`src/rtl/mem_arbiter.sv`:
```
// Round-robin arbiter sharing one memory between the fetch and data ports. A requester stalls with req held high until its ack.
// Loads ack RD_LAT+2 cycles after grant and stores ack 2 cycles after grant.
module mem_arbiter #(
  parameter int ADDR_W = 64,
  parameter int DATA_W = 64,
  parameter int RD_LAT = 1
) (
  input  logic              clk,
  input  logic              reset,
  input  logic              i_req,
  input  logic [ADDR_W-1:0] i_addr,
  output logic [DATA_W-1:0] i_rdata,
  output logic              i_ack,
  input  logic              d_req,
  input  logic              d_we,
  input  logic [ADDR_W-1:0] d_addr,
  input  logic [DATA_W-1:0] d_wdata,
  output logic [DATA_W-1:0] d_rdata,
  output logic              d_ack,
  output logic [ADDR_W-1:0] m_raddress,
  output logic [ADDR_W-1:0] m_waddress,
  output logic [DATA_W-1:0] m_datain,
  input  logic [DATA_W-1:0] m_dataout,
  output logic              m_wr,
  output logic [1:0]        state_out
);

  localparam int CNT_W = (RD_LAT > 1) ? $clog2(RD_LAT + 1) : 1;

  typedef enum logic [1:0] {
    IDLE = 2'd0,
    RD   = 2'd1,
    WR   = 2'd2
  } state_t;

  state_t            state, stateNext;
  logic [CNT_W-1:0]  cnt, cntNext;
  logic [ADDR_W-1:0] addrQ;
  logic [DATA_W-1:0] wdataQ;
  logic              grantData, lastGrantData;
  logic              eligI, eligD, pickData, grant, complete;

  // A port in its ack cycle is not eligible, so a held req is not granted twice.
  assign eligI    = i_req & ~i_ack;
  assign eligD    = d_req & ~d_ack;
  assign pickData = eligD & (~eligI | ~lastGrantData);

  always_comb begin
    stateNext = state;
    cntNext   = cnt;
    grant     = 1'b0;
    complete  = 1'b0;
    case (state)
      IDLE: begin
        if (eligI | eligD) begin
          grant     = 1'b1;
          cntNext   = CNT_W'(RD_LAT);
          stateNext = (pickData & d_we) ? WR : RD;
        end
      end
      RD: begin
        if (cnt != '0) begin
          cntNext = cnt - CNT_W'(1);
        end else begin
          complete  = 1'b1;
          stateNext = IDLE;
        end
      end
      WR:      stateNext = IDLE;
      default: stateNext = IDLE;
    endcase
  end

  always_ff @(posedge clk) begin
    if (reset) begin
      state         <= IDLE;
      cnt           <= '0;
      addrQ         <= '0;
      wdataQ        <= '0;
      grantData     <= 1'b0;
      lastGrantData <= 1'b1;
      i_ack         <= 1'b0;
      d_ack         <= 1'b0;
      i_rdata       <= '0;
      d_rdata       <= '0;
    end else begin
      state <= stateNext;
      cnt   <= cntNext;
      i_ack <= complete & ~grantData;
      d_ack <= (complete & grantData) | (state == WR);
      if (grant) begin
        grantData     <= pickData;
        lastGrantData <= pickData;
        addrQ         <= pickData ? d_addr : i_addr;
        if (pickData) wdataQ <= d_wdata;
      end
      // Stores never reach here, so d_rdata only changes on loads.
      if (complete) begin
        if (grantData) d_rdata <= m_dataout;
        else           i_rdata <= m_dataout;
      end
    end
  end

  assign m_raddress = addrQ;
  assign m_waddress = addrQ;
  assign m_datain   = wdataQ;
  assign m_wr       = (state == WR);
  assign state_out  = state;

endmodule

```
`config.mk`:
```
export PLATFORM = ihp-sg13g2
export DESIGN_NAME = mem_arbiter
export DESIGN_NICKNAME = d
export VERILOG_FILES = /design/src/rtl/mem_arbiter.sv
export SDC_FILE = /design/constraint.sdc
export NUM_CORES = 1
export LEC_CHECK = 0
export ABC_AREA = 1
export BUFFER_PORTS_ARGS = -buffer_cell sg13g2_buf_2
export CAP_MARGIN = 20
export CORE_ASPECT_RATIO = 1.75
export CORE_UTILIZATION = 50
export DETAILED_ROUTE_END_ITERATION = 8
export GPL_TIMING_DRIVEN = 0
export PLACE_DENSITY = 0.93
export SYNTH_ARGS = -nofsm -noshare
export SYNTH_HDL_FRONTEND = slang
export SYNTH_SLANG_ARGS = --single-unit
```
`constraint.sdc`:
```
create_clock -name clk -period 1.1 [get_ports clk]
set_input_delay 0.055 -clock clk [delete_from_list [all_inputs] [get_ports clk]]
set_output_delay 0.055 -clock clk [all_outputs]
set_load 0.05 [all_outputs]
```
==> results of run 1 <==
-- flip-flops by register name, summed over array words and instances (netlist names) --
name,flops
i_ack,1
cnt,1
m_datain,64
grantData,1
state_out,2
m_raddress,64
lastGrantData,1
d_rdata,64
d_ack,1
i_rdata,64
-- layout make-up --
class | instances | share of cell area [%]
buffer | 179 | 7.74
tie | 263 | 4.56
clock inverter | 1 | 0.0130
inverter | 78 | 1.11
sequential | 263 | 30.8
timing repair buffer | 831 | 25.3
clock buffer | 49 | 5.31
multi-input combinational | 1048 | 25.1
-- how the worst max path moves through the flow --
stage / from / end / cells after the start
2_1_floorplan: state_out[1]$_SDFFE_PP0P_ / d_ack$_SDFF_PP0_ / 4
3_5_place_dp: state_out[0]$_SDFFE_PP0P_ / i_rdata[12]$_SDFFE_PP0P_ / 9
3_3_place_gp: i_ack$_SDFF_PP0_ / m_raddress[57]$_SDFFE_PP0P_ / 8
6_report: i_ack$_SDFF_PP0_ / m_datain[12]$_SDFFE_PP0P_ / 10
5_1_grt: i_ack$_SDFF_PP0_ / m_datain[36]$_SDFFE_PP0P_ / 10
4_1_cts: state_out[0]$_SDFFE_PP0P_ / i_rdata[56]$_SDFFE_PP0P_ / 9
-- critical path, stage by stage (launching register included) --
cell,delay [ns]
dfrbpq_2,0.20
inv_2,0.04
nand3_1,0.06
buf_2,0.12
buf_8,0.09
buf_16,0.09
buf_8,0.08
buf_8,0.08
nand4_1,0.24
nand2_2,0.11
nor2_2,0.06
-- placed cells by master, fill, tap and decap left out, drive strengths merged, types with 4 or more instances in the layout --
cell type	Yosys	layout
a21oi	4	4
tiehi	1	263
nor2b	64	64
nand4	64	64
dfrbpq	263	263
o21ai	66	66
dlygate4sd3	0	65
nor2	453	453
nor3	131	131
buf	184	994
nand3	66	66
nand2	199	199
inv	78	79
-- what timing repair did --
| action | CTS | global route |
|---|---|---|
| endpoints found under the hold margin | 127 | 2 |
| hold buffers | 64 | 1 |
| pin swaps | 72 | 151 |
| setup buffers | 40 | 29 |
| resized for setup | 465 | 452 |
| setup endpoints to repair | 254 | 254 |
-- power by group through the flow --
stage	Sequential [mW]	Clock [mW]	Combinational, mW
finish	14.8	9.93	9.25
global route	14.8	10.1	9.48
CTS	14.6	9.51	7.32
detailed placement	14.6	0	6.05
global placement	14.6	0	5.70
floorplan	16.0	0	2.55
-- metrics by stage --
step,cells,hold slack (ns),power [mW],area (sq um),TNS (ns)
after floorplan,1836,0.155,18.5,25800,0
after global placement,2420,0.250,20.3,31100,-0.404
after detailed placement,2539,0.253,20.7,32000,-110.95
after CTS,2689,-0.0329,31.4,38500,-0.779
after global routing,2712,0.0185,34.4,41800,-27.97
final,2712,0.0546,33.9,41800,-22.14
-- cell families (layout without fill, tap and decap cells) --
logic type | after synthesis | count (layout) | share of synthesized area (%)
other cells | 1 | 263 | 0.0303
simple gates | 978 | 978 | 32.8
compound gates | 70 | 70 | 2.65
buf+inv | 262 | 1138 | 10.7
flops | 263 | 263 | 53.9
-- layer usage --
| layer | track usage, % | wire [microns] | vias up |
|---|---|---|---|
| Metal1 | - | - | 7203 |
| Metal2 | 50.4 | 53100 | 8857 |
| Metal3 | 24.7 | 41700 | 2303 |
| Metal4 | 6.16 | 23800 | 105 |
| Metal5 | 0 | 507 | - |
==> results.yml, run 1 <==
logic_synthesis:
  netlist_area_sq_um: 23900
  synthTopCellsByCount: "nor2_1 (451), dfrbpq_1 (263), nand2_1 (195)"
  synth_top_area_share_pct: 53.9
  yosysMostFrequentCell: "nor2_1"
  yosys_warnings: 1
  synth_cell_types: 22
  ys_seq_elements: 263
  synthTopCellsByArea: "dfrbpq_1 (54%), nor2_1 (14%), nand2_1 (5.9%)"
  synthCells: 1574
  yosysSeqAreaShare_pct: 53.9
  synthFlopType: "dfrbpq_1"
  synth_area_per_cell_sq_um: 15.2
  synth.largest_area_cell: "dfrbpq_1"
floorplanning:
  rows: 76
  dieWidth_microns: 200
  core_area_sq_um: 47300
  fp.dieH_microns: 324
  initial_core_util_pct: 50.6
  taps: 0
  fp.dieArea_sq_um: 65000
  pin_count: 586
placed_design:
  hpwlAfterDp_microns: 60900
  io_buffers: 584
  pre_cts_ws_ns: -0.577
  globalplace.congestion: 0.592
drt:
  vias: 18500
  wirelength_microns: 119000
  drc: 0
  via_per_inst: 6.81
  first_pass_iters: 5
  drt_iter0_markers: 2582
  ant_nets: 0
  wl_per_cell_microns: 43.9
worst_setup_path:
  cp_data_required_time_ns: 1.24
  rr_startpoint: "i_ack$_SDFF_PP0_"
  reg2reg_setup_slack_ns: -0.20
  critPathMaxFanout: 8
  setup.worst_path.start_class: "flip-flop"
  rr_worst_depth: 10
  reg2reg_to: "m_datain[12]$_SDFFE_PP0P_"
  worstPathArrival_ns: 1.44
  worstSetupPathType: "flip-flop to flip-flop"
  end_kind: "flip-flop"
clocking:
  insertion_delay_ns: 0.27
  path_clk_slew_ns: 0.03
  cts_made_buffers: 42
  htree_levels: 3
  clk_root_buffer_cell: "buf_16"
  cts_tree: "done"
  cts_sinks: 263
  cts.path.max_buffers: 3
timing:
  hold_viol: 0
  worstMarginPinSlew_ns: 0.315
  post-route-period-util_pct: 118
  finalSetupViolations: 257
  rsz0062_at_grt: "yes"
  max-slew-margin-rel_pct: 87.4
  drv_fanout: 0
  fin_ws_ns: -0.199
  fmax_mhz: 770
  timing.final.max_slew_violations: 0
  skew_ns: 0.0150
  period_minus_slack_ns: 1.30
pwr:
  p_clk_share_pct: 29.3
  p_leak_nw: 908
  switchingPower_mw: 9.60
  p_int_mw: 24.3
  seqPwrFrac_pct: 43.5
  swShare_pct: 28.3
  power_density_nw_per_um2: 812
  peakVddDrop_v: 0.0195
  combinationalPowerShare_pct: 27.3
worst_hold_path:
  hold_end: "m_raddress[2]$_SDFFE_PP0P_"
  worstHoldStart: "i_addr[2]"
  whs_path_depth: 5
  hold_path_class: "input port to flip-flop"
cells_and_area:
  layout-drive-gt1-share_pct: 49.4
  final_util_pct: 88.4
  multi_input_area_sq_um: 10500
  nNetsFinal: 2967
  diodes: 0
  fillCellCount: 1103
  area.growth.synth_to_final_pct: 74.8
  regArea_sq_um: 12900
global_route:
  grt.total_usage_pct: 19.6
  grt_max_degree: 9
  overflow: 0
  grt_pass1_wl_microns: 141000
  antenna_found_initial: 0
  grt_pass1_vias: 16200
outcome:
  violations: "setup timing"
  outcome: "complete, but fails checks"
job:
  maxCapViolCount: 0
Power figures use the tool's default switching activity.
==> inputs of run 2 (changes only) <==
--- a/config.mk
+++ b/config.mk
@@ -5,11 +5,10 @@
 export SDC_FILE = /design/constraint.sdc
 export NUM_CORES = 1
 export LEC_CHECK = 0
-export ABC_AREA = 1
 export BUFFER_PORTS_ARGS = -buffer_cell sg13g2_buf_2
 export CAP_MARGIN = 20
 export CORE_ASPECT_RATIO = 1.75
-export CORE_UTILIZATION = 50
+export CORE_UTILIZATION = 49
 export DETAILED_ROUTE_END_ITERATION = 8
 export GPL_TIMING_DRIVEN = 0
 export PLACE_DENSITY = 0.93
==> results.yml, run 2 <==
outcome:
  outcome: "stopped before the end"
  haltStage: "global routing"
  error: "[ERROR DPL-0033] detailed placement checks failed during check placement."
logic_synthesis:
  synth_cell_types: 23
  yosysSeqAreaShare_pct: 58.3
  synthFlopType: "dfrbpq_1"
  ys_seq_elements: 263
  yosys_warnings: 1
  synthCells: 1297
  synthTopCellsByCount: "nand2_1 (452), dfrbpq_1 (263), a21oi_1 (259)"
  yosysMostFrequentCell: "nand2_1"
  synth_top_area_share_pct: 58.3
  netlist_area_sq_um: 22100
  synth.largest_area_cell: "dfrbpq_1"
  synthTopCellsByArea: "dfrbpq_1 (58%), nand2_1 (15%), a21oi_1 (11%)"
  synth_area_per_cell_sq_um: 17.0
timing:
  worstEndpointGrtRepair: "m_raddress[23]$_SDFFE_PP0P_/D"
  worstEpCategory: "register input"
floorplanning:
  initial_core_util_pct: 50.1
  pin_count: 586
  dieWidth_microns: 196
  fp.dieH_microns: 316
  rows: 73
global_route:
  grt_max_degree: 9
  antenna_found_initial: 0
clocking:
  cts_sinks: 263
  clk_root_buffer_cell: "buf_8"
  cts_made_buffers: 42
  htree_levels: 3
  cts.path.max_buffers: 3
placed_design:
  io_buffers: 584
  dpl_cell_area_sq_um: 30000
  place_inst: 2242
  hpwlAfterDp_microns: 58700
  globalplace.congestion: 0.631
[run 2: changes by cell type after synthesis, sizes merged, moves of 65 or more]
| cell | change |
|---|---|
| a21oi | +256 |
| nand2 | +253 |
| nor2 | -448 |
| nor3 | -129 |
| o21ai | -65 |
[run 2: repair_timing]
action	4_1_cts
cloned	0
endpoints found under the hold margin	258
setup endpoints to repair	255
pin swaps	103
gates resized for setup	363
hold buffers	256
setup buffers	37
[run 2: per-stage QoR]
| step | util (%) | setup WS (ns) |
|---|---|---|
| floorplan | - | 0.0353 |
| global placement | 66.4 | -0.0845 |
| detailed placement | 68.1 | -0.660 |
| CTS | 88.5 | -0.0697 |
[run 2: kinds of logic after synthesis]
group | count (synthesis) | synth area share (%)
AO/OA/AOI/OAI | 326 | 15.0
buffers and inverters | 236 | 11.0
flip-flops | 263 | 58.3
other | 1 | 0.0328
AND/OR/NAND/NOR | 471 | 15.7
==> inputs of run 3 (changes only) <==
--- a/config.mk
+++ b/config.mk
@@ -7,11 +7,10 @@
 export LEC_CHECK = 0
 export BUFFER_PORTS_ARGS = -buffer_cell sg13g2_buf_2
 export CAP_MARGIN = 20
-export CORE_ASPECT_RATIO = 1.75
-export CORE_UTILIZATION = 49
+export CORE_UTILIZATION = 35
 export DETAILED_ROUTE_END_ITERATION = 8
 export GPL_TIMING_DRIVEN = 0
-export PLACE_DENSITY = 0.93
+export PLACE_DENSITY_LB_ADDON = 0.15
 export SYNTH_ARGS = -nofsm -noshare
 export SYNTH_HDL_FRONTEND = slang
 export SYNTH_SLANG_ARGS = --single-unit
==> results.yml, run 3 <==
clocking:
  cts_made_buffers: 42
  path_clk_slew_ns: 0.03
  cts_tree: "done"
  clk_root_buffer_cell: "buf_8"
  cts.path.max_buffers: 3
  cts_sinks: 263
  htree_levels: 3
  insertion_delay_ns: 0.31
worst_setup_path:
  end_kind: "flip-flop"
  crit_top_cell: "buf_8"
  rr_worst_depth: 9
  cp_top_family: "buffers and inverters"
  cp_data_required_time_ns: 1.28
  slowest_delay_ns: 0.19
  setup.worst_path.start_class: "flip-flop"
  worstSetupPathType: "flip-flop to flip-flop"
  worstPathArrival_ns: 1.31
  cpMaxStageDelayCell: "dfrbpq_2"
  crit_buf_inv: 5
  reg2reg_to: "m_datain[52]$_SDFFE_PP0P_"
  reg2reg_setup_slack_ns: -0.03
  cp.depth: 9
  rr_startpoint: "i_ack$_SDFF_PP0_"
  crit_chain: "nand3b_1 > buf_1 > and3_2 > buf_8 > buf_16 > buf_8 > buf_8 > nand2_1 > a21oi_2"
  critPathMaxFanout: 8
pwr:
  finalPower_mw: 30.3
  seqPwrFrac_pct: 46.9
  power_density_nw_per_um2: 739
  swShare_pct: 24.2
  p_int_mw: 23.0
  switchingPower_mw: 7.32
  combinationalPowerShare_pct: 23.5
  peakVddDrop_v: 0.0101
  p_clk_share_pct: 29.6
  p_leak_nw: 1800
placed_design:
  globalplace.congestion: 0.580
  place_inst: 2242
  dpl_cell_area_sq_um: 30000
  hpwlAfterDp_microns: 59800
  io_buffers: 584
  pre_cts_ws_ns: -0.655
floorplanning:
  rows: 66
  dieWidth_microns: 286
  fp.dieArea_sq_um: 82000
  core_area_sq_um: 62600
  taps: 0
  initial_core_util_pct: 35.3
  fp.dieH_microns: 286
  pin_count: 586
drt:
  ant_nets: 0
  vias: 13600
  wl_per_cell_microns: 31.2
  via_per_inst: 5.23
  first_pass_iters: 5
  drc: 0
  drt_iter0_markers: 890
  wirelength_microns: 80900
timing:
  rsz0062_at_grt: "yes"
  fin_ws_ns: -0.0326
  setup_tns_ns: -0.393
  worstMarginPinSlew_ns: 0.264
  post-route-period-util_pct: 103
  drv_fanout: 0
  fmax_mhz: 883
  hold_viol: 0
  skew_ns: 0.0118
  finalSetupViolations: 29
  timing.final.max_slew_violations: 0
  period_minus_slack_ns: 1.13
  max-slew-margin-rel_pct: 89.5
  hold_ws_ns: 0.0760
global_route:
  grt_pass1_wl_microns: 112000
  overflow: 0
  grt_max_degree: 9
  grt_pass1_vias: 14000
  antenna_found_initial: 0
  grt.total_usage_pct: 12.1
logic_synthesis:
  synth_top_area_share_pct: 58.3
  synthFlopType: "dfrbpq_1"
  synthTopCellsByCount: "nand2_1 (452), dfrbpq_1 (263), a21oi_1 (259)"
  synth.largest_area_cell: "dfrbpq_1"
  synthCells: 1297
  ys_seq_elements: 263
  yosysMostFrequentCell: "nand2_1"
  synthTopCellsByArea: "dfrbpq_1 (58%), nand2_1 (15%), a21oi_1 (11%)"
  synth_area_per_cell_sq_um: 17.0
  yosys_warnings: 1
  yosysSeqAreaShare_pct: 58.3
  synth_cell_types: 23
  netlist_area_sq_um: 22100
outcome:
  outcome: "complete, but fails checks"
  violations: "setup timing"
job:
  maxCapViolCount: 0
cells_and_area:
  area.growth.synth_to_final_pct: 85.5
  fin_cells: 2592
  regArea_sq_um: 12900
  fillCellCount: 2894
  final_cell_mix: "buf_2 (602), nand2_1 (291), tiehi (263)"
  nNetsFinal: 2847
  diodes: 0
  final_util_pct: 65.5
  layout_commonest_cell: "buf_2"
  fin_area_sq_um: 41000
  multi_input_area_sq_um: 8100
  layout-drive-gt1-share_pct: 42.5
worst_hold_path:
  hold_path_class: "input port to flip-flop"
  hold_end: "m_datain[5]$_SDFFE_PP0P_"
  whs_path_depth: 4
  worstHoldStart: "reset"
-- run 3: layout make-up --
cell class                 instances  share of cell area, %
buffer                           165                   6.91
clock buffer                      49                   4.94
clock inverter                     1                 0.0133
inverter                          66                  0.876
multi-input combinational        797                   19.8
sequential                       263                   31.4
tie                              263                   4.65
timing repair buffer             988                   31.4
-- run 3: worst max path at each step --
stage | start | end
6_report | i_ack$_SDFF_PP0_ | m_datain[52]$_SDFFE_PP0P_
5_1_grt | i_ack$_SDFF_PP0_ | m_datain[47]$_SDFFE_PP0P_
4_1_cts | i_ack$_SDFF_PP0_ | state_out[0]$_SDFFE_PP0P_
3_5_place_dp | d_ack$_SDFF_PP0_ | m_raddress[46]$_SDFFE_PP0P_
3_3_place_gp | state_out[1]$_SDFFE_PP0P_ | i_rdata[27]$_SDFFE_PP0P_
2_1_floorplan | state_out[1]$_SDFFE_PP0P_ | m_raddress[41]$_SDFFE_PP0P_
-- run 3: kinds of logic (layout without fill, tap and decap cells) --
kind of cell,Yosys count,after routing,share of synthesized area [%]
buffers and inverters,236,1269,11.0
flip-flops,263,263,58.3
AO/OA/AOI/OAI,326,326,15.0
other,1,263,0.0328
AND/OR/NAND/NOR,471,471,15.7
-- run 3: layer usage --
metal / wire length, microns / track usage, % / share of wire (%)
Metal5: 296 / 0.140 / 0.37
Metal4: 3940 / 1.01 / 4.9
Metal3: 34000 / 18.4 / 42
Metal2: 42600 / 30.1 / 53
-- run 3: power by group through the flow --
stage	Combinational [mW]	Clock [mW]	Sequential, mW
CTS	6.42	9.02	14.2
detailed placement	4.96	0	14.3
global route	7.48	9.38	14.3
global placement	4.75	0	14.3
floorplan	2.08	0	15.3
finish	7.13	8.97	14.2
-- run 3: timing repair --
item | CTS | global route
cloned | 0 | 0
hold buffers | 257 | 0
setup endpoints to repair | 252 | 234
gates resized for setup | 356 | 270
pin swaps | 127 | 92
endpoints found under the hold margin | 258 | 0
setup buffers | 30 | 20
-- run 3: tightest hold or removal path: cells and delay by family --
family                 cells  cell delay, ns
buffers and inverters      3            0.26
AO/OA/AOI/OAI              1            0.04
==> inputs of run 4 (changes only) <==
--- a/config.mk
+++ b/config.mk
@@ -7,7 +7,10 @@
 export LEC_CHECK = 0
 export BUFFER_PORTS_ARGS = -buffer_cell sg13g2_buf_2
 export CAP_MARGIN = 20
-export CORE_UTILIZATION = 35
+export CELL_PAD_IN_SITES_DETAIL_PLACEMENT = 0
+export CELL_PAD_IN_SITES_GLOBAL_PLACEMENT = 2
+export CORE_UTILIZATION = 30
+export CTS_CLUSTER_SIZE = 4
 export DETAILED_ROUTE_END_ITERATION = 8
 export GPL_TIMING_DRIVEN = 0
 export PLACE_DENSITY_LB_ADDON = 0.15
==> results.yml, run 4 (synthesis results as in run 3) <==
floorplanning:
  taps: 0
  fp.dieArea_sq_um: 93900
  dieWidth_microns: 306
  core_area_sq_um: 72700
  initial_core_util_pct: 30.4
  pin_count: 586
  rows: 71
  fp.dieH_microns: 306
cells_and_area:
  final_cell_mix: "buf_2 (603), nand2_1 (307), tiehi (263)"
  diodes: 0
  nNetsFinal: 2903
  fin_cells: 2658
  area.growth.synth_to_final_pct: 98.7
  layout_commonest_cell: "buf_2"
  fin_area_sq_um: 43900
  layout-drive-gt1-share_pct: 43.2
  final_util_pct: 60.4
pwr:
  finalPower_mw: 38.7
  switchingPower_mw: 8.68
  combinationalPowerShare_pct: 19.0
  p_int_mw: 30.0
  swShare_pct: 22.4
  power_density_nw_per_um2: 882
  p_clk_share_pct: 44.3
  p_leak_nw: 2290
  seqPwrFrac_pct: 36.7
  peakVddDrop_v: 0.0513
placed_design:
  io_buffers: 584
  pre_cts_ws_ns: -0.633
  hpwlAfterDp_microns: 62900
  dpl_cell_area_sq_um: 30000
  globalplace.congestion: 0.557
  place_inst: 2242
timing:
  period_minus_slack_ns: 1.12
  fin_ws_ns: -0.0150
  fmax_mhz: 897
  post-route-period-util_pct: 101
  hold_ws_ns: 0.162
  max-slew-margin-rel_pct: 89.8
  timing.final.max_slew_violations: 0
  finalSetupViolations: 17
  setup_tns_ns: -0.113
  hold_viol: 0
  skew_ns: 0.00759
  rsz0062_at_grt: "yes"
  worstMarginPinSlew_ns: 0.257
  drv_fanout: 1
clocking:
  insertion_delay_ns: 0.41
  cts_sinks: 263
  htree_levels: 4
  clk_root_buffer_cell: "buf_8"
  path_clk_slew_ns: 0.02
  cts.path.max_buffers: 3
  cts_made_buffers: 83
  cts_tree: "done"
worst_setup_path:
  cp_top_family: "buffers and inverters"
  worstSetupPathType: "flip-flop to flip-flop"
  slowest_delay_ns: 0.18
  setup.worst_path.start_class: "flip-flop"
  reg2reg_setup_slack_ns: -0.02
  worstPathArrival_ns: 1.37
  cp.depth: 8
  crit_buf_inv: 4
  crit_top_cell: "buf_16"
  cp_data_required_time_ns: 1.35
  critPathMaxFanout: 8
  rr_worst_depth: 8
  end_kind: "flip-flop"
  cpMaxStageDelayCell: "dfrbpq_2"
  crit_chain: "nand3b_1 > buf_1 > nand2_2 > buf_16 > buf_16 > buf_16 > nand2_1 > a221oi_1"
drt:
  via_per_inst: 5.00
  drc: 0
  wirelength_microns: 81500
  drt_iter0_markers: 648
  first_pass_iters: 4
  wl_per_cell_microns: 30.7
  vias: 13300
  ant_nets: 0
worst_hold_path:
  whs_path_depth: 5
  hold_path_class: "input port to flip-flop"
global_route:
  grt_max_degree: 17
  overflow: 0
  antenna_found_initial: 0
  grt_pass1_vias: 14200
  grt.total_usage_pct: 10.9
  grt_pass1_wl_microns: 114000
outcome:
  outcome: "complete, but fails checks"
  violations: "fanout limit, setup timing"
job:
  maxCapViolCount: 0
run 4: changes by cell type in the layout (fill, tap and decap cells not counted), sizes merged:
| cell | delta |
|---|---|
| buf | +64 |
| dlygate4sd3 | +2 |
run 4: power groups by stage:
| stage | sequential (mW) | clock (mW) | combinational (mW) |
|---|---|---|---|
| 4_1_cts | 14.2 | 17.3 | 6.43 |
| 6_report | 14.2 | 17.2 | 7.35 |
| 3_3_place_gp | 14.3 | 0 | 4.80 |
| 3_5_place_dp | 14.3 | 0 | 4.98 |
| 2_1_floorplan | 15.3 | 0 | 2.08 |
| 5_1_grt | 14.3 | 17.8 | 7.73 |
run 4: timing repair:
item,4_1_cts,5_1_grt
pin swaps,121,122
hold endpoints to repair,258,0
setup buffers,38,29
hold buffers,259,0
endpoints found under the setup margin,255,234
gates resized for setup,320,329
run 4: worst register-to-register path: stages (launching register included):
cell and delay (ns):
dfrbpq_2 0.18, nand3b_1 0.16, buf_1 0.11, nand2_2 0.07, buf_16 0.11, buf_16 0.08, buf_16 0.07, nand2_1 0.05
a221oi_1 0.15
run 4: path summary, 6_finish.rpt:
kind / start / end
worst min-delay path: reset / i_rdata[27]$_SDFFE_PP0P_
worst max register to register: i_ack$_SDFF_PP0_ / m_raddress[28]$_SDFFE_PP0P_
worst min register to register: i_rdata[12]$_SDFFE_PP0P_ / i_rdata[12]$_SDFFE_PP0P_
worst max-delay path: i_ack$_SDFF_PP0_ / m_raddress[28]$_SDFFE_PP0P_
run 4: final cells by class:
type | count | area, sq um
plain buffers | 162 | 2940
clock buffers | 100 | 4400
clock inverters | 1 | 5.44
fillers | 3690 | 28700
inverters | 66 | 359
multi-input cells | 797 | 8080
flip-flops and latches | 263 | 12900
tie cells | 263 | 1910
repair buffers | 1006 | 13300
run 4: per-layer routing:
metal / wire [microns] / GRT usage (%) / vias up
Metal1: - / - / 6910
Metal3: 36500 / 17.7 / 170
Metal5: 0 / 0 / -
Metal2: 43700 / 26.5 / 6201
Metal4: 1350 / 0.204 / 0
